File: config.mk
export PLATFORM = asap7
export DESIGN_NAME = xxdcf_frame_loader
export DESIGN_NICKNAME = d
export VERILOG_FILES = /design/src/rtl/xxdcf_frame_loader.sv
export SDC_FILE = /design/constraint.sdc
export NUM_CORES = 1
export LEC_CHECK = 0
export ABC_CLOCK_PERIOD_IN_PS = 480
export BUFFER_PORTS_ARGS = -buffer_cell BUFx3_ASAP7_75t_R
export CAP_MARGIN = 5
export CORE_MARGIN = 1.5
export CORE_UTILIZATION = 58
export CORNER = WC
export DETAILED_ROUTE_END_ITERATION = 10
export HOLD_SLACK_MARGIN = 5.0
export PLACE_DENSITY = 0.81
export SKIP_CTS_REPAIR_TIMING = 1
export SYNTH_ARGS = -nofsm -noshare
export SYNTH_HDL_FRONTEND = slang
export SYNTH_SLANG_ARGS = --single-unit
File: constraint.sdc
# times in ps, capacitances in fF
create_clock -name clk -period 480 [get_ports clk]
set_clock_uncertainty 10 [all_clocks]
set_input_delay 72 -clock clk [delete_from_list [all_inputs] [get_ports clk]]
set_output_delay 72 -clock clk [all_outputs]
set_load 2 [all_outputs]
File: src/rtl/xxdcf_frame_loader.sv
// Assembles eight 3-bit lane beats into the two-word xxdcf frame behind a double buffer.
// Latency: frame valid the cycle after its 8th beat is accepted; one beat per cycle.
// Backpressure: in_ready drops while a completed frame waits for the busy output register, or during flush/reset.
module xxdcf_frame_loader #(
    parameter int CNT_W = 8
) (
    input  logic                    clk,
    input  logic                    rst,
    input  logic                    in_valid,
    output logic                    in_ready,
    input  logic [2:4]              in_lane,
    input  logic                    flush,
    output logic                    out_valid,
    input  logic                    out_ready,
    output logic [1:1][3:0][2:4]    out_frame [2:3],
    output logic [CNT_W-1:0]        frame_count
);

    typedef enum logic {FILL, HOLD} state_t;

    localparam logic [CNT_W-1:0] CNT_ONE = 1;

    state_t                 state;
    logic [2:0]             cnt;
    logic [3:2][3:0][2:4]   asm_q;
    logic [3:2][3:0][2:4]   asm_nxt;
    logic [1:0]             lane_idx;
    logic [1:0]             word_idx;
    logic                   accept;
    logic                   take;
    logic                   last_beat;
    logic                   out_free;
    logic                   load;

    assign in_ready  = ~rst & ~flush & (state == FILL);
    assign accept    = in_valid & in_ready;
    assign take      = out_valid & out_ready;
    assign last_beat = (cnt == 3'd7);
    assign out_free  = ~out_valid | out_ready;
    assign lane_idx  = 2'd3 - cnt[1:0];
    assign word_idx  = {1'b1, cnt[2]};

    // A held frame moves out only if the same cycle does not flush it away.
    assign load = (accept & last_beat & out_free)
                | ((state == HOLD) & take & ~flush);

    always_comb begin
        asm_nxt = asm_q;
        if (accept) begin
            asm_nxt[word_idx][lane_idx] = in_lane;
        end
    end

    always_ff @(posedge clk) begin
        if (rst) begin
            state        <= FILL;
            cnt          <= 3'd0;
            asm_q        <= '0;
            out_valid    <= 1'b0;
            out_frame[2] <= '0;
            out_frame[3] <= '0;
            frame_count  <= '0;
        end else begin
            asm_q <= asm_nxt;

            if (take) begin
                frame_count <= frame_count + CNT_ONE;
            end

            if (load) begin
                out_frame[2] <= asm_nxt[2];
                out_frame[3] <= asm_nxt[3];
                out_valid    <= 1'b1;
            end else if (take) begin
                out_valid <= 1'b0;
            end

            if (flush) begin
                cnt   <= 3'd0;
                state <= FILL;
            end else if (state == FILL) begin
                if (accept) begin
                    if (last_beat) begin
                        cnt <= 3'd0;
                        if (!out_free) begin
                            state <= HOLD;
                        end
                    end else begin
                        cnt <= cnt + 3'd1;
                    end
                end
            end else if (take) begin
                state <= FILL;
            end
        end
    end

endmodule

File: asap7_excerpts/config.mk
# From asap7/config.mk (excerpt)
# The design's config.mk overrides what is set with ?=.
export DONT_USE_CELLS          = *x1p*_ASAP7* *xp*_ASAP7*
export DONT_USE_CELLS          += SDF* ICG*
export IO_PLACER_H             ?= M4
export IO_PLACER_V             ?= M5
export PLACE_DENSITY ?= 0.60
export MIN_ROUTING_LAYER       ?= M2
export MIN_CLK_ROUTING_LAYER   ?= M4
export MAX_ROUTING_LAYER       ?= M7
File: asap7_excerpts/tech.lef
# From asap7/lef/asap7_tech_1x_201209.lef (excerpt)
LAYER M2
  TYPE ROUTING ;
  DIRECTION HORIZONTAL ;
  WIDTH 0.018 ;
  PITCH 0.045 0.036 ;
END M2
LAYER M3
  TYPE ROUTING ;
  DIRECTION VERTICAL ;
  PITCH 0.036 ;
  WIDTH 0.018 ;
END M3
LAYER M4
  TYPE ROUTING ;
  DIRECTION HORIZONTAL ;
  PITCH 0.048 ;
  WIDTH 0.024 ;
END M4
LAYER M5
  TYPE ROUTING ;
  DIRECTION VERTICAL ;
  PITCH 0.048 ;
  WIDTH 0.024 ;
END M5
LAYER M6
  TYPE ROUTING ;
  DIRECTION HORIZONTAL ;
  PITCH 0.064 ;
  WIDTH 0.032 ;
END M6
LAYER M7
  TYPE ROUTING ;
  DIRECTION VERTICAL ;
  PITCH 0.064 ;
  WIDTH 0.032 ;
  TYPE ROUTING ;
  DIRECTION VERTICAL ;
END M7
# From asap7/lef/asap7sc7p5t_28_R_1x_220121a.lef (excerpt)
SITE asap7sc7p5t
  CLASS CORE ;
  SIZE 0.054 BY 0.270 ;
END asap7sc7p5t
File: asap7_excerpts/setRC.tcl
# From asap7/setRC.tcl (excerpt)
# Resistance in kohm and capacitance in fF, per um of wire. Final timing uses extracted values instead.
set_layer_rc -layer M2 -resistance 4.62311E-02 -capacitance 1.84542E-01
set_layer_rc -layer M3 -resistance 3.63251E-02 -capacitance 1.53955E-01
set_layer_rc -layer M4 -resistance 2.03083E-02 -capacitance 1.89434E-01
set_layer_rc -layer M5 -resistance 1.93005E-02 -capacitance 1.71593E-01
set_layer_rc -layer M6 -resistance 1.18619E-02 -capacitance 1.76146E-01
set_layer_rc -layer M7 -resistance 1.25311E-02 -capacitance 1.47030E-01
set_wire_rc -signal -resistance 3.23151E-02 -capacitance 1.73323E-01
set_wire_rc -clock -resistance 5.13971E-02 -capacitance 1.44549E-01
File: asap7_excerpts/cells.lib
/* Parts of the Liberty data used for synthesis and timing (excerpt, values as in the source). It
   holds, for a selection of cell families, the type with the most total area after synthesis of the
   first run. Some cells of the worst setup path after synthesis of the first run are included.
   Delay tables are given for some arcs of that path, cut to the rows and columns near its slews and
   loads. Of an arc's conditions, only those that set its delay on the path are kept. The other
   tables are samples, cut to their first index points. Units and nominal conditions, the same in
   each file, are given once. Other cells, attributes and tables are omitted. */
/* asap7/lib/NLDM/asap7sc7p5t_AO_RVT_SS_nldm_211120.lib.gz */
library (asap7sc7p5t_AO_RVT_SS_nldm_211120) {
  delay_model : table_lookup;
  capacitive_load_unit (1,ff);
  leakage_power_unit : "1pW";
  time_unit : "1ps";
  voltage_unit : "1V";
  nom_temperature : 100;
  nom_voltage : 0.63;
  operating_conditions (PVT_0P63V_100C) {
    process : 1;
    temperature : 100;
    voltage : 0.63;
  }
  lu_table_template (delay_template_7x7_x1) {
    variable_1 : input_net_transition;
    variable_2 : total_output_net_capacitance;
  }
  cell (AOI211x1_ASAP7_75t_R) {
    area : 0.17496;
    leakage_power () {
      value : 1473.67;
    }
    pin (Y) {
      direction : output;
      function : "(!A1 * !B * !C) + (!A2 * !B * !C)";
      max_capacitance : 46.08;
      timing () {
        related_pin : "B";
        timing_sense : negative_unate;
        timing_type : combinational;
        when : "(!A1 * A2 * !C)";
        cell_rise (delay_template_7x7_x1) {
          index_1 ("10, 20");
          index_2 ("0.72, 1.44");
          values ( \
            "20.5107, 27.4455", \
            "22.7881, 29.7859" \
          );
        }
      }
    }
    pin (A1) {
      direction : input;
      capacitance : 0.760731;
    }
    pin (A2) {
      direction : input;
      capacitance : 0.842862;
    }
    pin (B) {
      direction : input;
      capacitance : 0.820116;
    }
    pin (C) {
      direction : input;
      capacitance : 0.904409;
    }
  }
}
/* asap7/lib/NLDM/asap7sc7p5t_INVBUF_RVT_SS_nldm_220122.lib.gz */
library (asap7sc7p5t_INVBUF_RVT_SS_nldm_211120) {
  lu_table_template (delay_template_7x7_x1) {
    variable_1 : input_net_transition;
    variable_2 : total_output_net_capacitance;
  }
  cell (BUFx6f_ASAP7_75t_R) {
    area : 0.1458;
    pin (Y) {
      direction : output;
      function : "A";
      max_capacitance : 184.32;
      timing () {
        related_pin : "A";
        timing_sense : positive_unate;
        timing_type : combinational;
        cell_fall (delay_template_7x7_x1) {
          index_1 ("20, 40, 80");
          index_2 ("2.88, 5.76");
          values ( \
            "28.8082, 32.1925", \
            "35.6888, 39.0962", \
            "45.8207, 49.4843" \
          );
        }
      }
    }
    pin (A) {
      direction : input;
      capacitance : 1.11924;
    }
  }
  cell (INVx1_ASAP7_75t_R) {
    area : 0.04374;
    leakage_power () {
      value : 707.158;
    }
    pin (Y) {
      direction : output;
      function : "!A";
      max_capacitance : 46.08;
    }
    pin (A) {
      direction : input;
      capacitance : 0.578766;
    }
  }
}
/* asap7/lib/NLDM/asap7sc7p5t_OA_RVT_SS_nldm_211120.lib.gz */
library (asap7sc7p5t_OA_RVT_SS_nldm_211120) {
  lu_table_template (delay_template_7x7_x1) {
    variable_1 : input_net_transition;
    variable_2 : total_output_net_capacitance;
  }
  cell (OA21x2_ASAP7_75t_R) {
    area : 0.10206;
    leakage_power () {
      value : 2495.68;
    }
    pin (Y) {
      direction : output;
      function : "(A1 * B) + (A2 * B)";
      max_capacitance : 92.16;
      timing () {
        related_pin : "A2";
        timing_sense : positive_unate;
        timing_type : combinational;
        cell_fall (delay_template_7x7_x1) {
          index_1 ("5, 10, 20");
          index_2 ("1.44, 2.88");
          values ( \
            "36.3542, 41.6425", \
            "37.5115, 42.8057", \
            "40.2472, 45.5464" \
          );
        }
      }
    }
    pin (A1) {
      direction : input;
      capacitance : 0.513005;
    }
    pin (A2) {
      direction : input;
      capacitance : 0.542924;
    }
    pin (B) {
      direction : input;
      capacitance : 0.531608;
    }
  }
  cell (OA31x2_ASAP7_75t_R) {
    area : 0.2187;
    pin (Y) {
      direction : output;
      function : "(A1 * B1) + (A2 * B1) + (A3 * B1)";
      max_capacitance : 92.16;
      timing () {
        related_pin : "B1";
        timing_sense : positive_unate;
        timing_type : combinational;
        when : "(A1 * !A2 * !A3)";
        cell_fall (delay_template_7x7_x1) {
          index_1 ("20, 40, 80");
          index_2 ("2.88, 5.76");
          values ( \
            "51.8657, 61.5282", \
            "59.4536, 69.1139", \
            "73.4581, 83.2214" \
          );
        }
      }
    }
    pin (A1) {
      direction : input;
      capacitance : 0.82115;
    }
    pin (A2) {
      direction : input;
      capacitance : 0.825409;
    }
    pin (A3) {
      direction : input;
      capacitance : 1.00409;
    }
    pin (B1) {
      direction : input;
      capacitance : 0.466158;
    }
  }
}
/* asap7/lib/NLDM/asap7sc7p5t_SEQ_RVT_SS_nldm_220123.lib */
library (asap7sc7p5t_SEQ_RVT_SS_nldm_220123) {
  lu_table_template (delay_template_7x7) {
    variable_1 : input_net_transition;
    variable_2 : total_output_net_capacitance;
  }
  power_lut_template (passive_power_template_7x1) {
    variable_1 : input_transition_time;
  }
  cell (DFFHQNx1_ASAP7_75t_R) {
    area : 0.2916;
    leakage_power () {
      value : 3148.24;
    }
    pin (QN) {
      direction : output;
      function : "IQN";
      max_capacitance : 46.08;
      timing () {
        related_pin : "CLK";
        timing_sense : non_unate;
        timing_type : rising_edge;
        cell_fall (delay_template_7x7) {
          index_1 ("5, 10");
          index_2 ("2.88, 5.76");
          values ( \
            "90.3294, 109.369", \
            "92.1511, 111.196" \
          );
        }
      }
    }
    pin (CLK) {
      direction : input;
      capacitance : 0.446638;
      internal_power () {
        when : "(!D * !QN)";
        fall_power (passive_power_template_7x1) {
          index_1 ("5, 10");
          values ( \
            "0.451302, 0.449199" \
          );
        }
      }
    }
    pin (D) {
      direction : input;
      capacitance : 0.524726;
    }
    ff (IQN,IQNN) {
      clocked_on : "CLK";
      next_state : "!D";
    }
  }
}
/* asap7/lib/NLDM/asap7sc7p5t_SIMPLE_RVT_SS_nldm_211120.lib.gz */
library (asap7sc7p5t_SIMPLE_RVT_SS_nldm_211120) {
  lu_table_template (delay_template_7x7_x1) {
    variable_1 : input_net_transition;
    variable_2 : total_output_net_capacitance;
  }
  cell (NOR2x1_ASAP7_75t_R) {
    area : 0.08748;
    leakage_power () {
      value : 1352.53;
    }
    pin (Y) {
      direction : output;
      function : "(!A * !B)";
      max_capacitance : 46.08;
    }
    pin (A) {
      direction : input;
      capacitance : 0.940205;
    }
    pin (B) {
      direction : input;
      capacitance : 0.955654;
    }
  }
  cell (OR3x2_ASAP7_75t_R) {
    area : 0.10206;
    pin (Y) {
      direction : output;
      function : "(A) + (B) + (C)";
      max_capacitance : 92.16;
      timing () {
        related_pin : "A";
        timing_sense : positive_unate;
        timing_type : combinational;
        cell_fall (delay_template_7x7_x1) {
          index_1 ("20, 40, 80, 160");
          index_2 ("1.44, 2.88, 5.76, 11.52");
          values ( \
            "54.0732, 60.5037, 70.6478, 87.3701", \
            "59.2447, 65.664, 75.7995, 92.5381", \
            "70.4982, 76.9385, 87.0434, 103.805", \
            "86.8614, 93.5856, 104.203, 121.497" \
          );
        }
      }
    }
    pin (A) {
      direction : input;
      capacitance : 0.54974;
    }
    pin (B) {
      direction : input;
      capacitance : 0.50876;
    }
    pin (C) {
      direction : input;
      capacitance : 0.538296;
    }
  }
}
# Cells and area after synthesis of the first run, for the excerpt's cell types
# synth_cells_by_type
cell,count,total_area_um2
DFFHQNx1,61,17.788
AOI211x1,18,3.149
OA21x2,28,2.858
NOR2x1,29,2.537
INVx1,40,1.750
OA31x2,7,1.531
BUFx6f,9,1.312
OR3x2,1,0.102
other types (25),125,13.180
all cells,318,44.207

# Worst setup path after synthesis of the first run, arc by arc
# No wires, ideal clock.
# synth_launch
kind,reg-to-reg
launch_clk_at_ps,0.0
# synth_path_arcs
cell,arc,edges,input_transition_ps,fanout,load_fF,arc_delay_ps,t_out_ps
DFFHQNx1,CLK to QN,rise to fall,0.0,6,4.42,98.7,98.7
OR3x2,A to Y,fall to fall,69.3,8,3.93,77.6,176.3
OA31x2,B1 to Y,fall to fall,36.7,7,5.75,67.8,244.2
BUFx6f,A to Y,fall to fall,41.2,10,5.42,39.0,283.2
OA21x2,A2 to Y,fall to fall,17.1,1,0.82,37.2,320.3
AOI211x1,B to Y,fall to rise,14.8,1,0.52,19.7,340.1
# synth_capture
t_arrival_ps,340.1
required_ps,440.1
slack_ps,100.0

==> impl_metrics.csv, run 1 <==
group,metric,value,unit
clock_network,cts_buffer_depth,2,
min_path,hold_path_startpoint,"in_lane[3]",
layout,diodes,0,
layout,nets,363,
worst_setup_path,cp.required,533,ps
worst_setup_path,cp.arrival,478,ps
logic_synthesis,syn_inst,318,
floorplanning,start_util,0.607,
floorplanning,die_w,11.7,µm
worst_setup_path,endpoint_kind,"flip-flop",
place,dp_slack,63.4,ps
logic_synthesis,yosysWarningCount,1,
logic_synthesis,syn_area,44.2,µm²
pwr,power.density,4660,nW/µm²
clock_network,cts_sinks,61,
layout,fill_cells,385,
clock_network,htreeDepth,3,
outcome,outcome,"finished clean",
clock_network,cts_tree,"built",
floorplanning,core.rowCount,31,
worst_setup_path,reg2reg_from,"state",
grt,use_m4,0.0269,
worst_setup_path,timing.critical_path.from,"state",
route,wl_per_cell,1.76,µm
logic_synthesis,syn_avg_cell_area,0.139,µm²
place,hpwl,540,µm
timing,worstMarginPinSlew,218,ps
floorplanning,die_y,11.7,µm
logic_synthesis,ys_ff_latch,61,
timing,timing.final.crit_share,0.885,
grt,grt_pass1_wl,1230,µm
grt,overflow,0,
floorplanning,die_area,138,µm²
timing,hold_viol,0,
layout,drive_above_1_share,0.390,
clock_network,cts_buffers,9,
grt,top_usage_layer,"M2",
route,wl_m2,311,µm
route,first_iter_violations,68,
clock_network,clk_latency,93,ps
timing,finalSetupTns,0,ps
run,cap_violations,0,
route,m4_length,68,µm
timing,rsz0062_at_grt,"no",
floorplanning,ios,42,
clock_network,clkSlewWorstSetupHoldPaths,52,ps
route,wl,741,µm
floorplanning,coreArea,72.8,µm²
pwr,static-leakage-power,706,nW
route,via_count,2926,
timing,slew_headroom,0.317,
worst_setup_path,path_class,"flip-flop to flip-flop",
grt,grt_pass1_vias,2640,
worst_setup_path,start_kind,"flip-flop",
route,antenna_left,0,
worst_setup_path,r2r_slack,55,ps
route,drc_errors,0,
timing,period_minus_slack,425,ps
grt,m2_usage,0.160,
timing,setup_viol_count_final,0,
timing,max_freq,2.35,GHz
timing,worst_slack,55.1,ps
timing,fin_hold_ws,11.9,ps
logic_synthesis,yosysSeqAreaShare,0.402,
layout,layout-area-overhead-vs-synth,11.9,%
grt,grt_max_degree,40,
place,portBuffers,41,
route,wl_m3,338,µm
grt,use_m3,0.123,
logic_synthesis,synth_nets,326,
grt,grt_usage,0.0677,
pwr,peakVddDrop,1.53,mV
worst_setup_path,worst-path-max-fanout,16,
route,first_pass_iters,2,
timing,drv_slew,0,
clock_network,cts_root_buf,"BUFx2",
min_path,min_path_type,"primary input to flip-flop",
route,via_per_inst,6.95,
layout,multi_input_area,21.6,µm²
place,gp_congestion,0.528,
layout,regArea,17.8,µm²
logic_synthesis,synth_cell_types,33,
-- cells in the mapped netlist, drive strengths merged --
cell | instances | share of area
AOI21 | 1 | 0.0026
OA21 | 28 | 0.065
NAND2 | 8 | 0.016
OR4 | 2 | 0.0049
INV | 41 | 0.041
DFFHQN | 61 | 0.40
AND5 | 14 | 0.037
OR2 | 4 | 0.0092
OAI21 | 1 | 0.0026
AND4 | 3 | 0.0073
AOI211 | 18 | 0.071
XNOR2 | 3 | 0.011
AOI221 | 6 | 0.028
OA31 | 7 | 0.035
OA211 | 4 | 0.011
NOR2 | 30 | 0.061
AO21 | 16 | 0.032
AO32 | 3 | 0.0079
OR5 | 9 | 0.025
OR3 | 6 | 0.012
AND3 | 8 | 0.016
AND2 | 18 | 0.036
BUF | 27 | 0.069
-- layout by cell type, fill, tap and decap left out, drive strengths merged --
cell    synthesis  final
AOI21           1      1
AND3            8      8
AND5           14     14
OR4             2      2
OAI21           1      1
AOI211         18     18
AO32            3      3
NOR2           30     30
AND4            3      3
INV            41     41
OA21           28     28
XNOR2           3      3
AND2           18     18
OA31            7      7
BUF            27     68
OR2             4      4
AOI221          6      6
DFFHQN         61     61
OA211           4      4
OR5             9      9
AO21           16     16
OR3             6      6
NAND2           8      8
-- metrics by stage --
step,instances,power (mW),cell area [µm²],utilization
after floorplan,318,0.132,44.2,-
after global placement,405,0.133,47.4,0.651
after detailed placement,405,0.133,47.4,0.651
after CTS,420,0.231,49.4,0.679
after global routing,421,0.235,49.5,0.680
final,421,0.231,49.5,0.680
-- sequential cells by signal (all words and copies together), names as in the netlist --
name	cells
frame_count	8
out_frame	24
out_valid	1
asm_q	24
cnt	3
state	1
-- where the power goes --
group | leakage, nW | internal [mW] | total [mW] | switching, mW
registers | 153 | 0.118 | 0.118 | 0.000117
logic | 516 | 0.00289 | 0.00997 | 0.00656
clock network | 37.2 | 0.0611 | 0.102 | 0.0412
-- final timing paths --
kind                            cells after the start              to
worst max-delay path                                4   out_frame[19]
worst min-delay path                                2       asm_q[13]
worst max register to register                      4   out_frame[19]
worst min register to register                      1  frame_count[5]
-- per-layer routing --
| layer | up-vias | share of wire |
|---|---|---|
| M1 | 1186 | - |
| M2 | 1576 | 0.42 |
| M3 | 135 | 0.46 |
| M4 | 29 | 0.092 |
| M5 | 0 | 0.030 |
| M6 | 0 | 0 |
| M7 | - | 0 |
-- kinds of logic (layout without fill, tap and decap cells) --
logic type | Yosys count | after routing | share of synthesized area
flip-flops | 61 | 61 | 0.402
AND/OR/NAND/NOR | 102 | 102 | 0.223
XOR/XNOR | 3 | 3 | 0.0109
buffers and inverters | 68 | 109 | 0.110
AO/OA/AOI/OAI | 84 | 84 | 0.254
-- final cells by class --
cell class,count,share of cell area
Clock buffer,15,0.0410
Multi-Input combinational cell,189,0.436
Tap cell,62,0.0365
Inverter,41,0.0365
Timing Repair Buffer,53,0.0905
Sequential cell,61,0.360
-- critical path, stage by stage, from the launching register on --
cell	delay, ps
DFFHQNx1	115
NAND2x1	65
OA31x2	97
NOR2x2	73
AOI211x1	31
Note: power is estimated with default switching activity, not from simulation.
==> run 2: changes to the inputs <==
- CORE_UTILIZATION: 58 -> 50
- PLACE_DENSITY: 0.81 -> 0.72
==> run 2 against run 1 <==
Maximum frequency is 1.5% lower; cell area down 0.68%; core utilization is 11 points lower; wire length grew 3.4%; first-iteration DRC count is 1.5% higher; count of clock-buffer cells in the layout down 1; non-clock buffer count stayed put; die area is 12% higher; total power shrank 10%; cell count up 1.7%.
==> impl_metrics.csv, run 2 (same netlist as run 1, synthesis figures left out) <==
group,metric,value,unit
floorplanning,die_w,12.4,µm
worst_setup_path,cp.required,559,ps
place,portBuffers,41,
clock_network,cts_root_buf,"BUFx2",
floorplanning,core.rowCount,34,
worst_setup_path,path_class,"flip-flop to flip-flop",
timing,slew_headroom,0.347,
route,wl,766,µm
layout,final_cells,428,
clock_network,cts_buffers,9,
clock_network,clkSlewWorstSetupHoldPaths,48,ps
layout,multi_input_area,21.6,µm²
route,first_iter_violations,69,
worst_setup_path,worst-path-max-fanout,16,
layout,fill_cells,458,
grt,grt_pass1_vias,2671,
place,place_inst,410,
timing,timing.final.crit_share,0.899,
pwr,design_power_total,0.207,mW
route,wl_per_cell,1.79,µm
route,wl_m3,333,µm
timing,fin_hold_ws,12.0,ps
clock_network,cts_buffer_depth,2,
layout,mostFrequentLayoutCells,"61 x DFFHQNx1, 42 x BUFx3, 40 x INVx1, 29 x NOR2x1, 28 x OA21x2",
grt,overflow,0,
clock_network,cts_tree,"built",
place,hpwl,554,µm
pwr,static-leakage-power,692,nW
floorplanning,die_area,154,µm²
timing,worstMarginPinSlew,209,ps
place,dpl_cell_area,47.5,µm²
layout,nets,363,
worst_setup_path,start_kind,"flip-flop",
timing,drv_slew,0,
timing,setup_viol_count_final,0,
timing,period_minus_slack,431,ps
route,via_count,2888,
place,dp_slack,54.6,ps
worst_setup_path,cp.arrival,511,ps
timing,finalSetupTns,0,ps
grt,grt_max_degree,40,
timing,rsz0062_at_grt,"no",
run,cap_violations,0,
grt,grt_pass1_wl,1260,µm
floorplanning,ios,42,
timing,hold_viol,0,
timing,worst_slack,48.7,ps
layout,regArea,17.8,µm²
clock_network,htreeDepth,3,
clock_network,clk_latency,94,ps
route,wl_m2,340,µm
timing,max_freq,2.32,GHz
pwr,power.density,4220,nW/µm²
floorplanning,die_y,12.4,µm
worst_setup_path,endpoint_kind,"flip-flop",
place,gp_congestion,0.551,
floorplanning,coreArea,85.8,µm²
pwr,peakVddDrop,1.43,mV
route,m4_length,59,µm
layout,fin_area,49.1,µm²
layout,post-route-util,0.573,
layout,drive_above_1_share,0.392,
outcome,outcome,"finished clean",
layout,final_common_cell,"DFFHQNx1",
layout,reg_top3,"asm_q x24, out_frame x24, frame_count x8",
route,first_pass_iters,4,
clock_network,cts_sinks,61,
floorplanning,start_util,0.515,
route,drc_errors,0,
route,antenna_left,0,
grt,grt_usage,0.0633,
layout,diodes,0,
route,via_per_inst,6.75,
layout,layout-area-overhead-vs-synth,11.1,%
min_path,min_path_type,"primary input to flip-flop",
[run 2: cell types whose count changed in the layout (fill, tap and decap cells not counted), sizes merged]
cell  before  now
BUF       68   67
INV       41   43
[run 2: layout make-up]
cell class	instances	share of cell area
Timing Repair Buffer	53	0.0911
Sequential cell	61	0.362
Clock buffer	14	0.0279
Multi-Input combinational cell	189	0.439
Clock inverter	2	0.00297
Inverter	41	0.0368
Tap cell	68	0.0404
[run 2: path summary, 6_finish.rpt]
check | slack, ps | from | end | cells after the start
worst max register to register | 49 | state | out_frame[7] | 4
worst min register to register | 73 | frame_count[5] | frame_count[5] | 1
worst min-delay path | 12 | rst | out_valid | 3
worst max-delay path | 49 | state | out_frame[7] | 4
[run 2: metal layers]
metal  GRT usage  vias up
M6             0        0
M7             0        -
M5        0.0270        2
M1             -     1187
M2         0.157     1546
M4        0.0207       33
M3         0.108      120
[run 2: critical path, cell delays in order, from the launching register on]
cell and delay, ps:
DFFHQNx1 120, OR3x2 84, OA31x2 86, NOR2x2 72, AOI211x1 48
[run 2: report_power, final]
group / switching (mW) / internal, mW / leakage [nW]
sequential: 0.000113 / 0.118 / 153
combinational: 0.00659 / 0.00290 / 515
clock: 0.0421 / 0.0371 / 23.8
total: 0.0488 / 0.158 / 692
==> run 3: changes to the inputs <==
- ABC_CLOCK_PERIOD_IN_PS: 480 -> 450
- clock period: 480 -> 450 ps (I/O delays scaled with it)
==> run 3 against run 2 <==
Cell area up 1.6%; global-route usage down 0.099 points; register-to-register slack worse by 30 ps; via count up 2.4%; clock power up 36%; critical path type unchanged.
==> impl_metrics.csv, run 3 (same netlist as run 1, synthesis figures left out) <==
group,metric,value,unit
timing,worstMarginPinSlew,224,ps
pwr,peakVddDrop,1.76,mV
floorplanning,core.rowCount,34,
route,m4_length,64,µm
min_path,min_path_type,"primary input to flip-flop",
worst_setup_path,worst-path-max-fanout,16,
worst_setup_path,cp_top_family,"simple AND/OR/NAND/NOR gates",
route,first_iter_violations,85,
timing,finalSetupTns,0,ps
layout,drive_above_1_share,0.398,
grt,grt_pass1_wl,1240,µm
timing,drv_slew,0,
worst_setup_path,start_kind,"flip-flop",
clock_network,cts_buffers,9,
place,hpwl,551,µm
route,via_count,2958,
grt,grt_pass1_vias,2659,
grt,use_m4,0.0238,
pwr,p_clk_frac,0.440,
floorplanning,start_util,0.515,
route,wl_per_cell,1.76,µm
pwr,static-leakage-power,709,nW
clock_network,clk_latency,95,ps
layout,nets,367,
clock_network,cts_sinks,61,
pwr,p_comb_frac,0.045,
layout,final_common_cell,"DFFHQNx1",
pwr,intPower,0.192,mW
pwr,power_switching,0.0522,mW
layout,layout-area-overhead-vs-synth,13.0,%
clock_network,clkSlewWorstSetupHoldPaths,46,ps
layout,post-route-util,0.582,
clock_network,cts_tree,"built",
grt,top_usage_layer,"M2",
worst_setup_path,cp_cell_sequence,"OR3x2, OA31x2, NOR2x2, AOI211x1",
grt,grt_usage,0.0623,
worst_setup_path,cp.required,529,ps
outcome,outcome,"finished clean",
clock_network,cts_root_buf,"BUFx2",
timing,fin_hold_ws,19.8,ps
grt,grt_max_degree,43,
run,cap_violations,0,
timing,setup_viol_count_final,0,
worst_setup_path,path_class,"flip-flop to flip-flop",
worst_setup_path,cp.arrival,510,ps
route,via_per_inst,6.85,
grt,m2_usage,0.153,
route,wl_m2,334,µm
clock_network,cts_buffer_depth,2,
worst_setup_path,crit_slowest_cell,"DFFHQNx1",
timing,hold_viol,0,
clock_network,htreeDepth,3,
grt,overflow,0,
place,portBuffers,41,
worst_setup_path,max_stage_delay,118,ps
layout,diodes,0,
pwr,netSwitchingFraction,0.213,
timing,period_minus_slack,431,ps
layout,fill_cells,472,
pwr,power_frac_seq,0.515,
floorplanning,coreArea,85.8,µm²
floorplanning,die_w,12.4,µm
worst_setup_path,endpoint_kind,"flip-flop",
timing,rsz0062_at_grt,"no",
grt,use_m3,0.108,
floorplanning,ios,42,
layout,mostFrequentLayoutCells,"61 x DFFHQNx1, 43 x BUFx3, 40 x INVx1, 29 x NOR2x1, 28 x OA21x2",
route,first_pass_iters,2,
place,gp_congestion,0.560,
timing,timing.final.crit_share,0.958,
timing,max_freq,2.32,GHz
floorplanning,die_area,154,µm²
floorplanning,die_y,12.4,µm
layout,reg_top3,"asm_q x24, out_frame x24, frame_count x8",
route,wl,762,µm
place,dp_slack,24.3,ps
route,antenna_left,0,
pwr,power.density,4900,nW/µm²
route,wl_m3,333,µm
timing,slew_headroom,0.299,
worst_setup_path,cp_num_buf_inv,0,
timing,worst_slack,18.8,ps
route,drc_errors,0,
==> run 3: cell count changes in the layout (fill, tap and decap cells not counted) <==
cell and delta:
BUFx24 +1, INVx3 -2, BUFx3 +1, BUFx10 +1, BUFx2 +3
==> run 3: path summary, 6_finish.rpt <==
path              slack [ps]  cells after the start      startpoint              to
setup / recovery          19                      4           state    out_frame[7]
hold / removal            20                      3       out_ready  frame_count[0]
setup reg to reg          19                      4           state    out_frame[7]
hold reg to reg           72                      1  frame_count[5]  frame_count[5]
==> run 3: worst reg2reg max path: cells and delay by family (launching register included) <==
kind / cells / stage delay [ps]
AND/OR/NAND/NOR: 2 / 162
AO/OA/AOI/OAI: 2 / 138
flip-flops: 1 / 118
==> run 3: cell type report <==
cell class / instances / area [µm²] / share of cell area
Inverter: 41 / 1.81 / 0.0362
Clock buffer: 16 / 2.01 / 0.0403
Timing Repair Buffer: 57 / 4.78 / 0.0958
Sequential cell: 61 / 17.8 / 0.356
Multi-Input combinational cell: 189 / 21.6 / 0.432
Tap cell: 68 / 1.98 / 0.0397
==> run 3: power groups by stage <==
stage	Clock, mW	Combinational, mW	Sequential, mW
3_5_place_dp	0	0.0104	0.132
5_1_grt	0.113	0.0117	0.126
3_3_place_gp	0	0.0105	0.132
6_report	0.108	0.0111	0.126
2_1_floorplan	0	0.00885	0.132
4_1_cts	0.108	0.0105	0.126
==> run 3: through the flow <==
| stage | instances | area (µm²) | total power [mW] |
|---|---|---|---|
| final | 432 | 49.9 | 0.245 |
| after global routing | 432 | 49.9 | 0.251 |
| after CTS | 427 | 49.6 | 0.245 |
| after detailed placement | 411 | 47.6 | 0.142 |
| after global placement | 411 | 47.6 | 0.142 |
| after floorplan | 318 | 44.2 | 0.141 |
==> run 3: routing by layer <==
layer  up-vias  share of wire
M7           -              0
M6           0              0
M1        1195              -
M3         144           0.44
M4          32          0.084
M2        1587           0.44
M5           0          0.038
